--- src/rtl/loader_pkg.sv ---
// Shared types and default widths for the instruction-memory loader.
// Imported by imem_loader and loader_cksum.
package loader_pkg;

  localparam int DATA_W_C = 32;
  localparam int ADDR_W_C = 10;

  localparam logic [31:0] HALT_WORD_C = 32'hffffffff;

  typedef enum logic [2:0] {
    S_IDLE,
    S_LOAD,
    S_CHK,
    S_DONE,
    S_ERR
  } state_e;

endpackage

--- src/rtl/loader_cksum.sv ---
// Running 32-bit sum of the loaded image, compared against the trailer word.
// Only instantiated when LOADER_CHECKSUM_EN is defined.
module loader_cksum
  import loader_pkg::*;
#(
  parameter int W = DATA_W_C
) (
  input  logic         clk,
  input  logic         rst_n,
  input  logic         clr_i,
  input  logic         add_i,
  input  logic [W-1:0] data_i,
  input  logic [W-1:0] cmp_i,
  output logic         match_o
);

  logic [W-1:0] sum_q;
  logic [W-1:0] sum_d;

  // clear at the start of a load, accumulate each accepted image word
  always_comb begin
    sum_d = sum_q;
    if (clr_i) begin
      sum_d = '0;
    end else if (add_i) begin
      sum_d = sum_q + data_i;
    end
  end

  // sum register
  always_ff @(posedge clk or negedge rst_n) begin
    if (!rst_n) begin
      sum_q <= '0;
    end else begin
      sum_q <= sum_d;
    end
  end

  assign match_o = (sum_q == cmp_i);

endmodule

--- src/rtl/imem_loader.sv ---
// Streams a program image into memory, then releases the CPU.
// Optional trailer checksum: define LOADER_CHECKSUM_EN.
module imem_loader
  import loader_pkg::*;
#(
  parameter int                DATA_W    = DATA_W_C,
  parameter int                ADDR_W    = ADDR_W_C,
  parameter logic [DATA_W-1:0] HALT_WORD = HALT_WORD_C
) (
  input  logic              clk,
  input  logic              rst_n,
  input  logic              start_i,
  input  logic              in_valid_i,
  output logic              in_ready_o,
  input  logic [DATA_W-1:0] in_data_i,
  output logic              mem_we_o,
  output logic [ADDR_W-1:0] mem_addr_o,
  output logic [DATA_W-1:0] mem_wdata_o,
  output logic              cpu_run_o,
  output logic              busy_o,
  output logic              err_o,
  output logic [ADDR_W:0]   count_o
);

  localparam logic [ADDR_W:0] LAST_C = {1'b0, {ADDR_W{1'b1}}};

  state_e            state_q, state_d;
  logic [ADDR_W:0]   cnt_q, cnt_d;
  logic              err_q, err_d;
  logic              run_q, run_d;
  logic              we_q, we_d;
  logic [ADDR_W-1:0] addr_q, addr_d;
  logic [DATA_W-1:0] wdata_q, wdata_d;

  logic busy;
  logic accept;
  logic is_halt;
  logic ck_match;

  assign busy    = (state_q == S_LOAD) | (state_q == S_CHK);
  assign accept  = in_valid_i & busy;
  assign is_halt = (in_data_i == HALT_WORD);

`ifdef LOADER_CHECKSUM_EN
  loader_cksum #(
    .W (DATA_W)
  ) u_cksum (
    .clk     (clk),
    .rst_n   (rst_n),
    .clr_i   (start_i & ~busy),
    .add_i   (accept & (state_q == S_LOAD)),
    .data_i  (in_data_i),
    .cmp_i   (in_data_i),
    .match_o (ck_match)
  );
`else
  assign ck_match = 1'b0;
`endif

  // next state, address counter and registered write port
  always_comb begin
    state_d = state_q;
    cnt_d   = cnt_q;
    err_d   = err_q;
    we_d    = 1'b0;
    addr_d  = addr_q;
    wdata_d = wdata_q;
    unique case (state_q)
      S_IDLE, S_DONE, S_ERR: begin
        if (start_i) begin
          state_d = S_LOAD;
          cnt_d   = '0;
          err_d   = 1'b0;
        end
      end
      S_LOAD: begin
        if (accept) begin
          we_d    = 1'b1;
          addr_d  = cnt_q[ADDR_W-1:0];
          wdata_d = in_data_i;
          cnt_d   = cnt_q + 1'b1;
          if (is_halt) begin
`ifdef LOADER_CHECKSUM_EN
            state_d = S_CHK;
`else
            state_d = S_DONE;
`endif
          end else if (cnt_q == LAST_C) begin
            state_d = S_ERR;
            err_d   = 1'b1;
          end
        end
      end
      S_CHK: begin
        if (accept) begin
          state_d = ck_match ? S_DONE : S_ERR;
          err_d   = ~ck_match;
        end
      end
      default: begin
        state_d = S_IDLE;
      end
    endcase
    run_d = (state_q == S_DONE) & ~start_i;
  end

  // state and output registers
  always_ff @(posedge clk or negedge rst_n) begin
    if (!rst_n) begin
      state_q <= S_IDLE;
      cnt_q   <= '0;
      err_q   <= 1'b0;
      run_q   <= 1'b0;
      we_q    <= 1'b0;
      addr_q  <= '0;
      wdata_q <= '0;
    end else begin
      state_q <= state_d;
      cnt_q   <= cnt_d;
      err_q   <= err_d;
      run_q   <= run_d;
      we_q    <= we_d;
      addr_q  <= addr_d;
      wdata_q <= wdata_d;
    end
  end

  assign in_ready_o  = busy;
  assign busy_o      = busy;
  assign mem_we_o    = we_q;
  assign mem_addr_o  = addr_q;
  assign mem_wdata_o = wdata_q;
  assign cpu_run_o   = run_q;
  assign err_o       = err_q;
  assign count_o     = cnt_q;

endmodule
--- config.mk ---
export PLATFORM = ihp-sg13g2
export DESIGN_NAME = imem_loader
export DESIGN_NICKNAME = d
export VERILOG_FILES = /design/src/rtl/loader_pkg.sv /design/src/rtl/loader_cksum.sv /design/src/rtl/imem_loader.sv
export SDC_FILE = /design/constraint.sdc
export NUM_CORES = 1
export LEC_CHECK = 0
export BUFFER_PORTS_ARGS = -buffer_cell sg13g2_buf_4
export CELL_PAD_IN_SITES_DETAIL_PLACEMENT = 0
export CELL_PAD_IN_SITES_GLOBAL_PLACEMENT = 1
export CORE_MARGIN = 25
export CORE_UTILIZATION = 37
export DETAILED_ROUTE_END_ITERATION = 12
export GPL_ROUTABILITY_DRIVEN = 0
export HOLD_SLACK_MARGIN = 0.15
export PLACE_DENSITY_LB_ADDON = 0.05
export SLEW_MARGIN = 20
export SYNTH_ARGS = -nofsm -noshare
export SYNTH_HDL_FRONTEND = slang
export SYNTH_SLANG_ARGS = --single-unit
export TNS_END_PERCENT = 1
--- constraint.sdc ---
create_clock -name clk -period 1 [get_ports clk]
set_input_delay 0 -clock clk [delete_from_list [all_inputs] [get_ports clk]]
set_output_delay 0 -clock clk [all_outputs]
set_load 0.02 [all_outputs]
# Yosys cells after proc, flatten, opt, wreduce, memory -nomap -nowiden

Index checks and enable logic that the tools add are counted.

Bits in registers: 59
Input bits: 36

Add/sub/neg operators: 1
Eq/ne operators: 12
Mux-type cells: 17
Bitwise gates (word level): 4
Reduce and logical (&&, ||, !) cells: 8

Operators with widths:

| kind                                                   | number |
|---|---|
| == test 32 bit (second input constant)                 | 1 |
| 2-to-1 mux 11 bit                                      | 2 |
| one-hot mux 11 bit (2 select lines)                    | 1 |
| 2-to-1 mux 3 bit                                       | 5 |
| adder 11 x 1 -> 11 bit (second input constant)         | 1 |
| == test 11 x 10 -> 1 bit (second input constant)       | 1 |
| one-hot mux 3 bit (3 select lines)                     | 1 |
| inequality test 2 bit (second input constant)          | 4 |
| 2-to-1 mux 1 bit                                       | 7 |
| == test 3 x 2 -> 1 bit (second input constant)         | 2 |
| AND reduction 6 bit                                    | 1 |
| AND reduction 4 bit                                    | 1 |
| == test 3 x 1 -> 1 bit (second input constant)         | 1 |
| == test 3 bit (second input constant)                  | 1 |
| zero test 3 bit                                        | 1 |
| inequality test 3 x 2 -> 1 bit (second input constant) | 1 |
| one-hot mux 1 bit (3 select lines)                     | 1 |
| AND reduction 3 bit                                    | 1 |
| nonzero test 3 bit                                     | 1 |
| OR reduction 3 bit                                     | 1 |
| bitwise AND 1 bit                                      | 2 |
| inequality test 2 x 1 -> 1 bit (second input constant) | 1 |
| AND reduction 2 bit                                    | 1 |
| nonzero test 2 bit                                     | 1 |
| other kinds (2)                                        | 2 |

# Longest topological paths before layout

Gate-level depths: netlist of the first run.

Depth in word-level cells: 5
Gate-level depth with buffers: 7
Mapped depth without buffers: 5

# Least setup slack after synthesis of the first run

Ideal clock, no wire load.

Path type: register -> register
From: register cnt_q[2], in the netlist count_o[2]
To: register state_q[2]
Setup time: 117 ps
Arrival time: 931 ps
Data required time: 883 ps
Setup slack: -48 ps
Cell stages (with the launch flop): 6
Cells stage by stage: dfrbpq_1 and4_2 and2_1 buf_2 and4_1 a21o_1

Word-level cells in the longest chain between the ends: 3

RTL lines:

| element                                  | RTL line           | text |
|---|---|---|
| start: declaration                       | imem_loader.sv:28  | `logic [ADDR_W:0] cnt_q, cnt_d;` |
| start signal: assignment                 | imem_loader.sv:119 | `cnt_q <= cnt_d;` |
| == test 11 x 10 -> 1 bit                 | imem_loader.sv:88  | `end else if (cnt_q == LAST_C) begin` |
| inequality test 3 x 2 -> 1 bit (no line) | -                  |  |
| AND reduction 4 bit (no line)            | -                  |  |
| end signal: assignment                   | imem_loader.sv:118 | `state_q <= state_d;` |
| end: declaration                         | imem_loader.sv:27  | `state_e state_q, state_d;` |

No other way between the ends.
A chain may end at the register's enable or synchronous reset.

# Final worst setup path of the first run

From: register state_q[0]
To: register cnt_q[3], in the netlist count_o[3]

Word-level cells in the longest chain between the ends: 5
Elaborated cells on any way between the ends: 13

RTL lines:

| element                                                                 | RTL line                             | text |
|---|---|---|
| == test 3 x 1 -> 1 bit / == test 3 x 2 -> 1 bit (equally long branches) | imem_loader.sv:40, imem_loader.sv:68 |  |
| bitwise OR 1 bit                                                        | imem_loader.sv:40                    | `assign busy = (state_q == S_LOAD) \| (state_q == S_CHK);` |
| bitwise AND 1 bit                                                       | imem_loader.sv:41                    | `assign accept = in_valid_i & busy;` |
| inequality test 2 bit (no line)                                         | -                                    |  |
| AND reduction 3 bit (no line)                                           | -                                    |  |

Parallel ways exist; a longest one is shown, timed or not.

==> metrics.txt, run 1 <==
Core Area 0.0123 sq mm; cells on worst reg2reg path 7; Synth area leaders dfrbpq_1 (61%), mux2_1 (16%), o21ai_1 (5.4%); die area 0.0266 sq mm; Worst Clk Skew 0.00420 ns; Final #Nets 435; most frequent cell after synthesis dfrbpq_1; Worst path slowest cell dfrbpq_1; critical path data arrival time 1.18 ns; Yosys Warn Count 1; Area Overhead vs Synth 60.2%; reg2reg end count_o[3]$_DFFE_PN0P_; flop2flop setup slack 0.01 ns; post-layout min period 0.988 ns; Synth top cells by count dfrbpq_1 (59), mux2_1 (42), o21ai_1 (28); syn_nets 249; max-fanout violation count 1; top cell type's share of synthesized area 61.2%; dpl cells 341; grt total ovfl 0; Seq pwr share 52.4%; Crit Path Category flop to flop; Crit Path Max Fanout 8; Metal2 WL 6640 um; RSZ-0062 raised after global routing true; vias in the first global route 2478; initial antenna violation count 0; fill count 618; share of post-route cells with drive strength above 1 35.9%; Post-Syn Area 0.00472 sq mm; highest clock rate 1010 MHz; Critical Path Sink count_o[3]$_DFFE_PN0P_; delay-heaviest family, CP simple AND/OR/NAND/NOR gates; total CTS buffers 17; Final Max Slew Viols 0; DP Wirelength 8820 um; initial DRC count 67; final core occ 61.5%; FF+latch count, synth 59; worst min-delay path category input port to flop; Die H 163 um; row cnt 29; Lkg Pwr 368 nW; final hold vios 0; via count normalized by instance count 5.39; CTS tree built; Max VDD drop 11300 uV; initial core utilization 38.4%; post-synth top area cell dfrbpq_1; NetSw 1.42 mW; first-pass GRT wire length 17700 um; Layout Cells excl Fill 412; Longest Clk Path Bufs 2; Comb pwr share 19.2%; clk sinks 59; status finished with violations; worst hold slack 0.245 ns; Slew Limit Headroom 91.5%; Post-Syn Instances 213; Metal4 wire len 72 um; max cap viols 0; Clk Latency, worst-skew pair 0.33 ns; violated checks max-fanout violations; Crit path depth 7; Final ANT Viol Nets 0; clock network power share 28.5%; clock transition at the registers of the reported paths 0.03 ns; largest net degree at the start of global routing 17; cell mode on critical path nand3_1; Yosys cell types 27; WP buf/inv 3; die width 163 um; Total GRT Usage 6.25%; drt pass-1 iters 4; CP Capture Type flop; Sw Share 20.0%; post-route clock period utilization 98.8%; DR vias 2220; IO buf count 93; Clk Tree Root Cell buf_4; register area share after synthesis 61.2%; Internal 5.70 mW; Worst Setup Start Kind flop; final setup fails 0; CP Cell Sequence nor2b_2, nand3_1, buf_4, inv_8, buf_16, nand3_1, o21ai_1; routed wl Metal3 4890 um; CP Data Required Time 1.19 ns; diodes inserted 0; drt drc 0; H-Tree Level Count 4; Top FF cell, synth dfrbpq_1; CP peak stage delay 0.18 ns; Ports 94; WL final 11600 um; Slew @ Worst Pin 0.213 ns; crit path launch state_q[0]$_DFFE_PN0P_; Synth Area per Inst 22.2 sq um; routed len/inst 28.2 um; FF-to-FF Start state_q[0]$_DFFE_PN0P_; # Taps 0; PD cells 941 mW/mm^2
## cells by family after synthesis
group,count (synthesis),share of synthesized area [%]
AOI/OAI and AO/OA,37,7.41
xor gates and xnor gates,1,0.307
buffers and inverters,16,3.80
DFF,59,61.2
muxes,42,16.1
and+or+nand+nor,58,11.2
## timing repair
item                       CTS  global route
setup buffers                0             4
hold buffers                35             0
resized for setup            3            26
hold endpoints to repair    68             0
pin swaps                    0            15
setup endpoints to repair   22            52
## power groups by stage
| stage | registers, mW | clock network, mW | logic, mW |
|---|---|---|---|
| 2_1_floorplan | 3.97 | 0 | 0.335 |
| 3_3_place_gp | 3.75 | 0 | 1.25 |
| 3_5_place_dp | 3.76 | 0 | 1.26 |
| 4_1_cts | 3.73 | 2.09 | 1.35 |
| 5_1_grt | 3.76 | 2.22 | 1.48 |
| 6_report | 3.73 | 2.03 | 1.36 |
## cell type report
cell class              instances  area (sq um)  share of cell area, %
repair buffers                178          2440                   32.3
clock inverters                 5          27.2                  0.360
clock buffers                  27           464                   6.14
multi-input cells             138          1690                   22.3
inverters                       5          41.7                  0.551
flip-flops and latches         59          2900                   38.3
## flip-flops by register name, summed over array words and instances, names as in the netlist
| name | flops |
|---|---|
| mem_addr_o | 10 |
| mem_we_o | 1 |
| state_q | 3 |
| err_o | 1 |
| mem_wdata_o | 32 |
| cpu_run_o | 1 |
| count_o | 11 |
## layout by cell type (no fill, tap or decap), types with 3 or more instances in the layout
cell type,count
nand2_1,11
a21oi_1,5
nor3_1,4
inv_1,8
dfrbpq_1,53
dfrbpq_2,6
nand4_1,8
nand3_1,5
buf_8,20
nor2_1,11
mux2_1,42
buf_1,40
buf_2,10
and2_1,3
buf_4,99
dlygate4sd3_1,35
o21ai_1,28
## worst min path at each step
stage | end | from | depth (start not counted) | slack, ns
3_3_place_gp | state_q[0]$_DFFE_PN0P_ | start_i | 3 | 0.20
5_1_grt | mem_wdata_o[14]$_DFFE_PN0P_ | in_data_i[14] | 3 | 0.21
4_1_cts | mem_wdata_o[14]$_DFFE_PN0P_ | in_data_i[14] | 3 | 0.22
6_report | mem_wdata_o[14]$_DFFE_PN0P_ | in_data_i[14] | 3 | 0.25
3_5_place_dp | state_q[0]$_DFFE_PN0P_ | start_i | 3 | 0.20
2_1_floorplan | count_o[10]$_DFFE_PN0P_ | rst_n | 0 | 0.1
## per-stage QoR
stage                     total power [mW]  TNS [ns]  setup slack [ns]  instance area, sq um
after global placement                5.01   -0.0185           -0.0185                  6310
after detailed placement              5.01    -0.126           -0.0205                  6320
after CTS                             7.17   -0.0448           -0.0246                  7390
after global routing                  7.45    -0.871           -0.0731                  7570
after floorplan                       4.30         0            0.0129                  4730
final                                 7.12         0            0.0122                  7570
## worst reg2reg max path: stages, from the launching register on
cell      delay [ns]
dfrbpq_1        0.18
nor2b_2         0.11
nand3_1         0.14
buf_4           0.13
inv_8           0.03
buf_16          0.07
nand3_1         0.08
o21ai_1         0.12
## per-layer routing
layer	part of all wire [%]	global-route usage, %
Metal2	57	16.4
Metal3	42	9.43
Metal4	0.62	0
Metal5	0	0
Note: power is estimated with default switching activity, not from simulation.
==> run 2: changes to the inputs <==
- SYNTH_HIERARCHICAL: unset -> 1
- TNS_END_PERCENT: 1 -> unset
==> run 2 against run 1 <==
The run still ends with max-fanout violations unresolved. Cell area grew 0.43%. Fmax shrank 0.32%. Global-route usage is essentially flat. Flip-flop and latch count is the same. Worst hold slack lost 0.0024 ns. Clock power is essentially flat. First-iteration DRC count is the same. Sequential share of layout area shrank 0.16 points. Register-to-register slack is essentially flat. Synthesized cell count is the same. Largest power group unchanged. Highest routed layer is now Metal5.
==> metrics.txt, run 2 <==
share of post-route cells with drive strength above 1 36.3% (+0.40 points); WL final 11700 um (+0.95%); Sw Share 20.1% (+0.083 points); DR vias 2228 (+0.36%); IO buf count 93 (unchanged); Final ANT Viol Nets 0 (unchanged); Slew Limit Headroom 91.5% (about the same); worst min-delay path category input port to flop; drt pass-1 iters 6 (+2); H-Tree Level Count 4 (unchanged); Clk Tree Root Cell buf_4; die width 163 um (unchanged); Top FF cell, synth dfrbpq_1; syn_nets 249 (unchanged); Final #Nets 436 (+0.23%); post-synth top area cell dfrbpq_1; Post-Layout Inst Area 0.00760 sq mm (+0.43%); Post-Syn Area 0.00472 sq mm (unchanged); clock transition at the registers of the reported paths 0.03 ns (about the same); first-pass GRT wire length 17800 um (+0.20%); status finished with violations; Max VDD drop 11400 uV (+0.59%); via count normalized by instance count 5.39 (+0.12%); WP buf/inv 3 (unchanged); Slew @ Worst Pin 0.213 ns (-0.0000589 ns); most frequent cell after synthesis dfrbpq_1; cell mode on critical path nand3_1; Synth top cells by count dfrbpq_1 (59), mux2_1 (42), o21ai_1 (28); post-route clock period utilization 99.1% (+0.32 points); PD cells 939 mW/mm^2 (-0.17%); post-layout min period 0.991 ns (+0.00317 ns); largest net degree at the start of global routing 17 (unchanged); Internal 5.71 mW (+0.15%); CTS tree built; FF+latch count, synth 59 (unchanged); violated checks max-fanout violations; die area 0.0266 sq mm (unchanged); initial antenna violation count 0 (unchanged); register area share after synthesis 61.2% (unchanged); grt total ovfl 0 (unchanged); Worst Clk Skew 0.00427 ns (+0.0000645 ns); row cnt 29 (unchanged); Lkg Pwr 366 nW (-0.50%); Die H 163 um (unchanged); CP peak stage delay 0.18 ns (about the same); Worst path slowest cell dfrbpq_1; Yosys Warn Count 3 (+2); critical path data arrival time 1.19 ns (about the same); Area Overhead vs Synth 60.9%; final core occ 61.7% (+0.27 points); CP Cell Sequence nor2b_2, nand3_1, buf_4, inv_8, buf_16, nand3_1, o21ai_1; RSZ-0062 raised after global routing true; Final Max Slew Viols 0 (unchanged); top cell type's share of synthesized area 61.2% (unchanged); Synth area leaders dfrbpq_1 (61%), mux2_1 (16%), o21ai_1 (5.4%); initial core utilization 38.4% (unchanged); Crit Path Max Fanout 7 (-1); highest clock rate 1010 MHz (-0.32%); Post-Place Cell Area 0.00632 sq mm (unchanged); Yosys cell types 27 (unchanged); CP Data Required Time 1.19 ns (about the same); Synth Area per Inst 22.2 sq um (unchanged); leading cell type in the layout, fill and taps excluded buf_4; clock network power share 28.5% (about the same); max cap viols 0 (unchanged); # Taps 0 (unchanged); Post-Syn Instances 213 (unchanged); routed len/inst 28.4 um (+0.70%); Clk Latency, worst-skew pair 0.33 ns (about the same); DP Wirelength 8820 um (unchanged); Comb pwr share 19.3% (about the same); Crit Path Category flop to flop; CP Capture Type flop; max FFs per register 32 (unchanged); diodes inserted 0 (unchanged); overall power 7.14 mW (+0.26%); vias in the first global route 2492 (+0.56%); Total GRT Usage 6.26% (+0.0075 points); final setup fails 0 (unchanged); Longest Clk Path Bufs 2 (unchanged); max-fanout violation count 1 (unchanged); NetSw 1.43 mW (+0.68%); Worst Setup Start Kind flop; total CTS buffers 17 (unchanged); final hold vios 0 (unchanged); commonest cells after routing, fill and taps aside buf_4 (97), dfrbpq_1 (53), mux2_1 (42), buf_1 (41), dlygate4sd3_1 (35); Core Area 0.0123 sq mm (unchanged); clk sinks 59 (unchanged); drt drc 0 (unchanged); delay-heaviest family, CP simple AND/OR/NAND/NOR gates; initial DRC count 67 (unchanged); Ports 94 (unchanged); Seq pwr share 52.2% (-0.2 points)
==> run 2: cell counts after synthesis <==
No cell type changed its count.
==> run 2: what timing repair did <==
| action | 4_1_cts | 5_1_grt |
|---|---|---|
| resized for setup | 4 | 28 |
| endpoints found under the hold margin | 68 | 0 |
| pin swaps | 3 | 17 |
| setup buffers | 1 | 5 |
| endpoints found under the setup margin | 22 | 49 |
| hold buffers | 35 | 0 |
==> run 2: area by class of cell <==
cell class | instances | area, sq um
fillers | 620 | 4710
inverters | 5 | 41.7
clock inverters | 5 | 27.2
multi-input cells | 138 | 1700
clock buffers | 27 | 464
flip-flops and latches | 59 | 2900
repair buffers | 179 | 2470
==> run 2: layer usage <==
layer | GRT usage [%] | wire, um
Metal2 | 16.4 | 6760
Metal3 | 9.46 | 4910
Metal4 | 0 | 32
Metal5 | 0 | 6
==> run 2: metrics by stage <==
stage | hold WS, ns | setup TNS, ns | worst slack [ns] | instances
after floorplan | 0.0956 | 0 | 0.0129 | 213
after global placement | 0.197 | -0.0185 | -0.0185 | 340
after detailed placement | 0.199 | -0.126 | -0.0205 | 341
after CTS | 0.223 | -0.0249 | -0.0182 | 409
after global routing | 0.211 | -1.82 | -0.0840 | 413
final | 0.243 | 0 | 0.00904 | 413
==> run 2: path summary, 6_finish.rpt <==
check                                           from                           to  slack (ns)  cells after the start
max                           state_q[0]$_DFFE_PN0P_       count_o[3]$_DFFE_PN0P_       0.009                      7
min                                    in_data_i[14]  mem_wdata_o[14]$_DFFE_PN0P_        0.24                      3
max reg2reg                   state_q[0]$_DFFE_PN0P_       count_o[3]$_DFFE_PN0P_       0.009                      7
min reg2reg                mem_addr_o[0]$_DFFE_PN0P_    mem_addr_o[0]$_DFFE_PN0P_        0.30                      2
max in group asynchronous                      rst_n  mem_wdata_o[11]$_DFFE_PN0P_        0.20                      5
min in group asynchronous                      rst_n      count_o[10]$_DFFE_PN0P_        0.27                      2
==> run 2: power by group through the flow <==
stage               logic [mW]  clock network (mW)  registers (mW)
finish                    1.38                2.04            3.73
global route              1.49                2.22            3.76
CTS                       1.36                2.09            3.73
detailed placement        1.26                   0            3.76
global placement          1.25                   0            3.75
floorplan                0.335                   0            3.97
==> run 2: logic make-up after synthesis <==
logic type	share of synthesized area, %
and+or+nand+nor	11.2
xor gates and xnor gates	0.307
buffers and inverters	3.80
AOI/OAI and AO/OA	7.41
DFF	61.2
muxes	16.1
==> run 2: worst register-to-register path: stages, from the launching register on <==
cell and delay [ns]:
dfrbpq_1 0.18, nor2b_2 0.11, nand3_1 0.14, buf_4 0.13, inv_8 0.03, buf_16 0.07, nand3_1 0.08, o21ai_1 0.12
==> run 3: changes to the inputs <==
--- a/constraint.sdc
+++ b/constraint.sdc
@@ -3,2 +3,2 @@
 set_output_delay 0 -clock clk [all_outputs]
-set_load 0.02 [all_outputs]
+set_load 0.1 [all_outputs]
==> run 3 against run 2 <==
Register-to-register slack about the same. Clock power is essentially flat. First-iteration DRC count is 78% higher. Via count grew 1.4%. Highest routed layer is now Metal4. Non-clock buffer count increased by 7. Utilization grew 1.5 points. Clock skew about the same. Largest cell class unchanged. The run still ends with max-fanout violations unresolved.
==> metrics.txt, run 3 (synthesized netlist as in run 2, its figures left out) <==
status finished with violations; violated checks max-fanout violations; first-pass GRT wire length 18000 um (+1.1%); Metal4 wire len 46 um (+44%); max FFs per register 32 (unchanged); critical path data arrival time 1.20 ns (about the same); Die H 163 um (unchanged); Worst path slowest cell and4_1; final hold vios 0 (unchanged); grt total ovfl 0 (unchanged); Endpoint, Worst Hold state_q[1]$_DFFE_PN0P_; via count normalized by instance count 5.38 (-0.30%); Total GRT Usage 6.30% (+0.041 points); initial core utilization 38.4% (unchanged); Clk Tree Root Cell buf_4; die area 0.0266 sq mm (unchanged); share of post-route cells with drive strength above 1 37.6% (+1.3 points); Ports 94 (unchanged); commonest cells after routing, fill and taps aside buf_4 (98), dfrbpq_1 (50), dlygate4sd3_1 (43), mux2_1 (42), buf_1 (35); Slew @ Worst Pin 0.188 ns (-0.0251 ns); CP Capture Type flop; initial DRC count 119 (+78%); drt pass-1 iters 4 (-2); Final Max Slew Viols 0 (unchanged); Crit Path Category flop to flop; CP Cell Sequence buf_8, nand2b_2, o21ai_1, a221oi_1, and4_1, a21o_1; Metal2 WL 6730 um (-0.50%); die width 163 um (unchanged); initial antenna violation count 0 (unchanged); IO buf count 93 (unchanged); Crit Path Max Fanout 3 (-4); Final ANT Viol Nets 0 (unchanged); DR vias 2259 (+1.4%); hold_sp in_data_i[25]; CP Data Required Time 1.22 ns (+0.03 ns); delay-heaviest family, CP compound AO/OA/AOI/OAI gates; max-fanout violation count 1 (unchanged); CP peak stage delay 0.21 ns (+0.03 ns); Hold Path Depth 6 (+3); Core Area 0.0123 sq mm (unchanged); post-route clock period utilization 98.6% (-0.50 points); leading cell type in the layout, fill and taps excluded buf_4; CTS tree built; RSZ-0062 raised after global routing true; reg2reg end state_q[2]$_DFFE_PN0P_; vias in the first global route 2483 (-0.36%); drt drc 0 (unchanged); Lkg Pwr 361 nW (-1.2%); routed len/inst 28.2 um (-0.73%); fill count 608 (-1.9%); Final #Nets 443 (+1.6%); DP Wirelength 9150 um (+3.7%); row cnt 29 (unchanged); Longest Clk Path Bufs 2 (unchanged); Worst Clk Skew 0.00418 ns (-0.0000823 ns); worst hold slack 0.0822 ns (-0.161 ns); Max VDD drop 9370 uV (-18%); worst min-delay path category input port to flop; max cap viols 0 (unchanged); largest net degree at the start of global routing 17 (unchanged); clock transition at the registers of the reported paths 0.03 ns (about the same); post-layout min period 0.986 ns (-0.00497 ns); flop2flop setup slack 0.01 ns (about the same); Worst Setup Start Kind flop; PD cells 1060 mW/mm^2 (+12%); highest clock rate 1010 MHz (+0.50%); H-Tree Level Count 4 (unchanged); routed wl Metal3 5050 um (+2.8%); total negative slack 0 ns (unchanged); Slew Limit Headroom 92.5% (+1.0 points); clk sinks 59 (unchanged); diodes inserted 0 (unchanged); WL final 11800 um (+0.95%); Clk Latency, worst-skew pair 0.33 ns (about the same); # Taps 0 (unchanged); total CTS buffers 17 (unchanged); final setup fails 0 (unchanged); Area Overhead vs Synth 64.7%; WP buf/inv 1 (-2); FF-to-FF Start state_q[1]$_DFFE_PN0P_; cells on worst reg2reg path 6 (-1)
[run 3: changes by cell type in the layout (fill, tap and decap cells not counted), moves of 3 or more]
| cell | change |
|---|---|
| dlygate4sd3_1 | +8 |
| buf_8 | +5 |
| dfrbpq_1 | -3 |
| dfrbpq_2 | +3 |
| buf_1 | -6 |
[run 3: how the worst max path moves through the flow]
| stage | slack, ns | startpoint | endpoint | cells past startpoint |
|---|---|---|---|---|
| 2_1_floorplan | -0.14 | count_o[0]$_DFFE_PN0P_ | count_o[8]$_DFFE_PN0P_ | 6 |
| 3_3_place_gp | -0.08 | in_data_i[25] | state_q[2]$_DFFE_PN0P_ | 7 |
| 3_5_place_dp | -0.03 | in_data_i[25] | state_q[2]$_DFFE_PN0P_ | 7 |
| 4_1_cts | -0.02 | state_q[0]$_DFFE_PN0P_ | busy_o | 4 |
| 5_1_grt | -0.04 | state_q[1]$_DFFE_PN0P_ | busy_o | 4 |
| 6_report | 0.01 | state_q[1]$_DFFE_PN0P_ | state_q[2]$_DFFE_PN0P_ | 6 |
[run 3: power breakdown]
part	total [mW]	internal (mW)	switching, mW
clock	2.04	1.33	0.713
sequential	3.74	3.62	0.119
combinational	2.44	0.819	1.62
total	8.22	5.77	2.45
[run 3: repair_timing]
action                                  in CTS  in global routing
hold endpoints to repair                    76                  2
setup buffers                                0                  3
pin swaps                                    1                 11
hold buffers                                35                  8
resized for setup                            0                 27
endpoints found under the setup margin       3                 53
[run 3: final cells by class]
type	count	area [sq um]	area share, %
sequential	59	2910	37.4
clock buffer	27	464	5.97
multi-input combinational	138	1710	22.0
timing repair buffer	186	2640	33.9
clock inverter	5	27.2	0.350
inverter	5	32.7	0.420
[run 3: layer usage]
metal	share of wire [%]	up-vias	GRT usage, %
Metal2	57	1036	16.3
Metal1	-	1211	-
Metal4	0.39	0	0
Metal3	43	12	9.67
Metal5	0	-	0
[run 3: per-stage QoR]
stage                     instances  total power, mW  utilization (%)  area, sq um  worst slack, ns
after floorplan                 213             5.30                -         4760           -0.137
after global placement          343             6.06             51.9         6400          -0.0827
after detailed placement        343             6.06             51.9         6400          -0.0267
after CTS                       410             8.21             60.6         7460          -0.0230
after global routing            420             8.52             63.2         7780          -0.0413
final                           420             8.22             63.2         7780           0.0140
[run 3: tightest hold or removal path, stage by stage]
cell     delay (ns)
buf_4          0.06
nand4_1        0.07
nor4_2         0.06
nand2_2        0.05
nor2_2         0.04
mux2_1         0.10
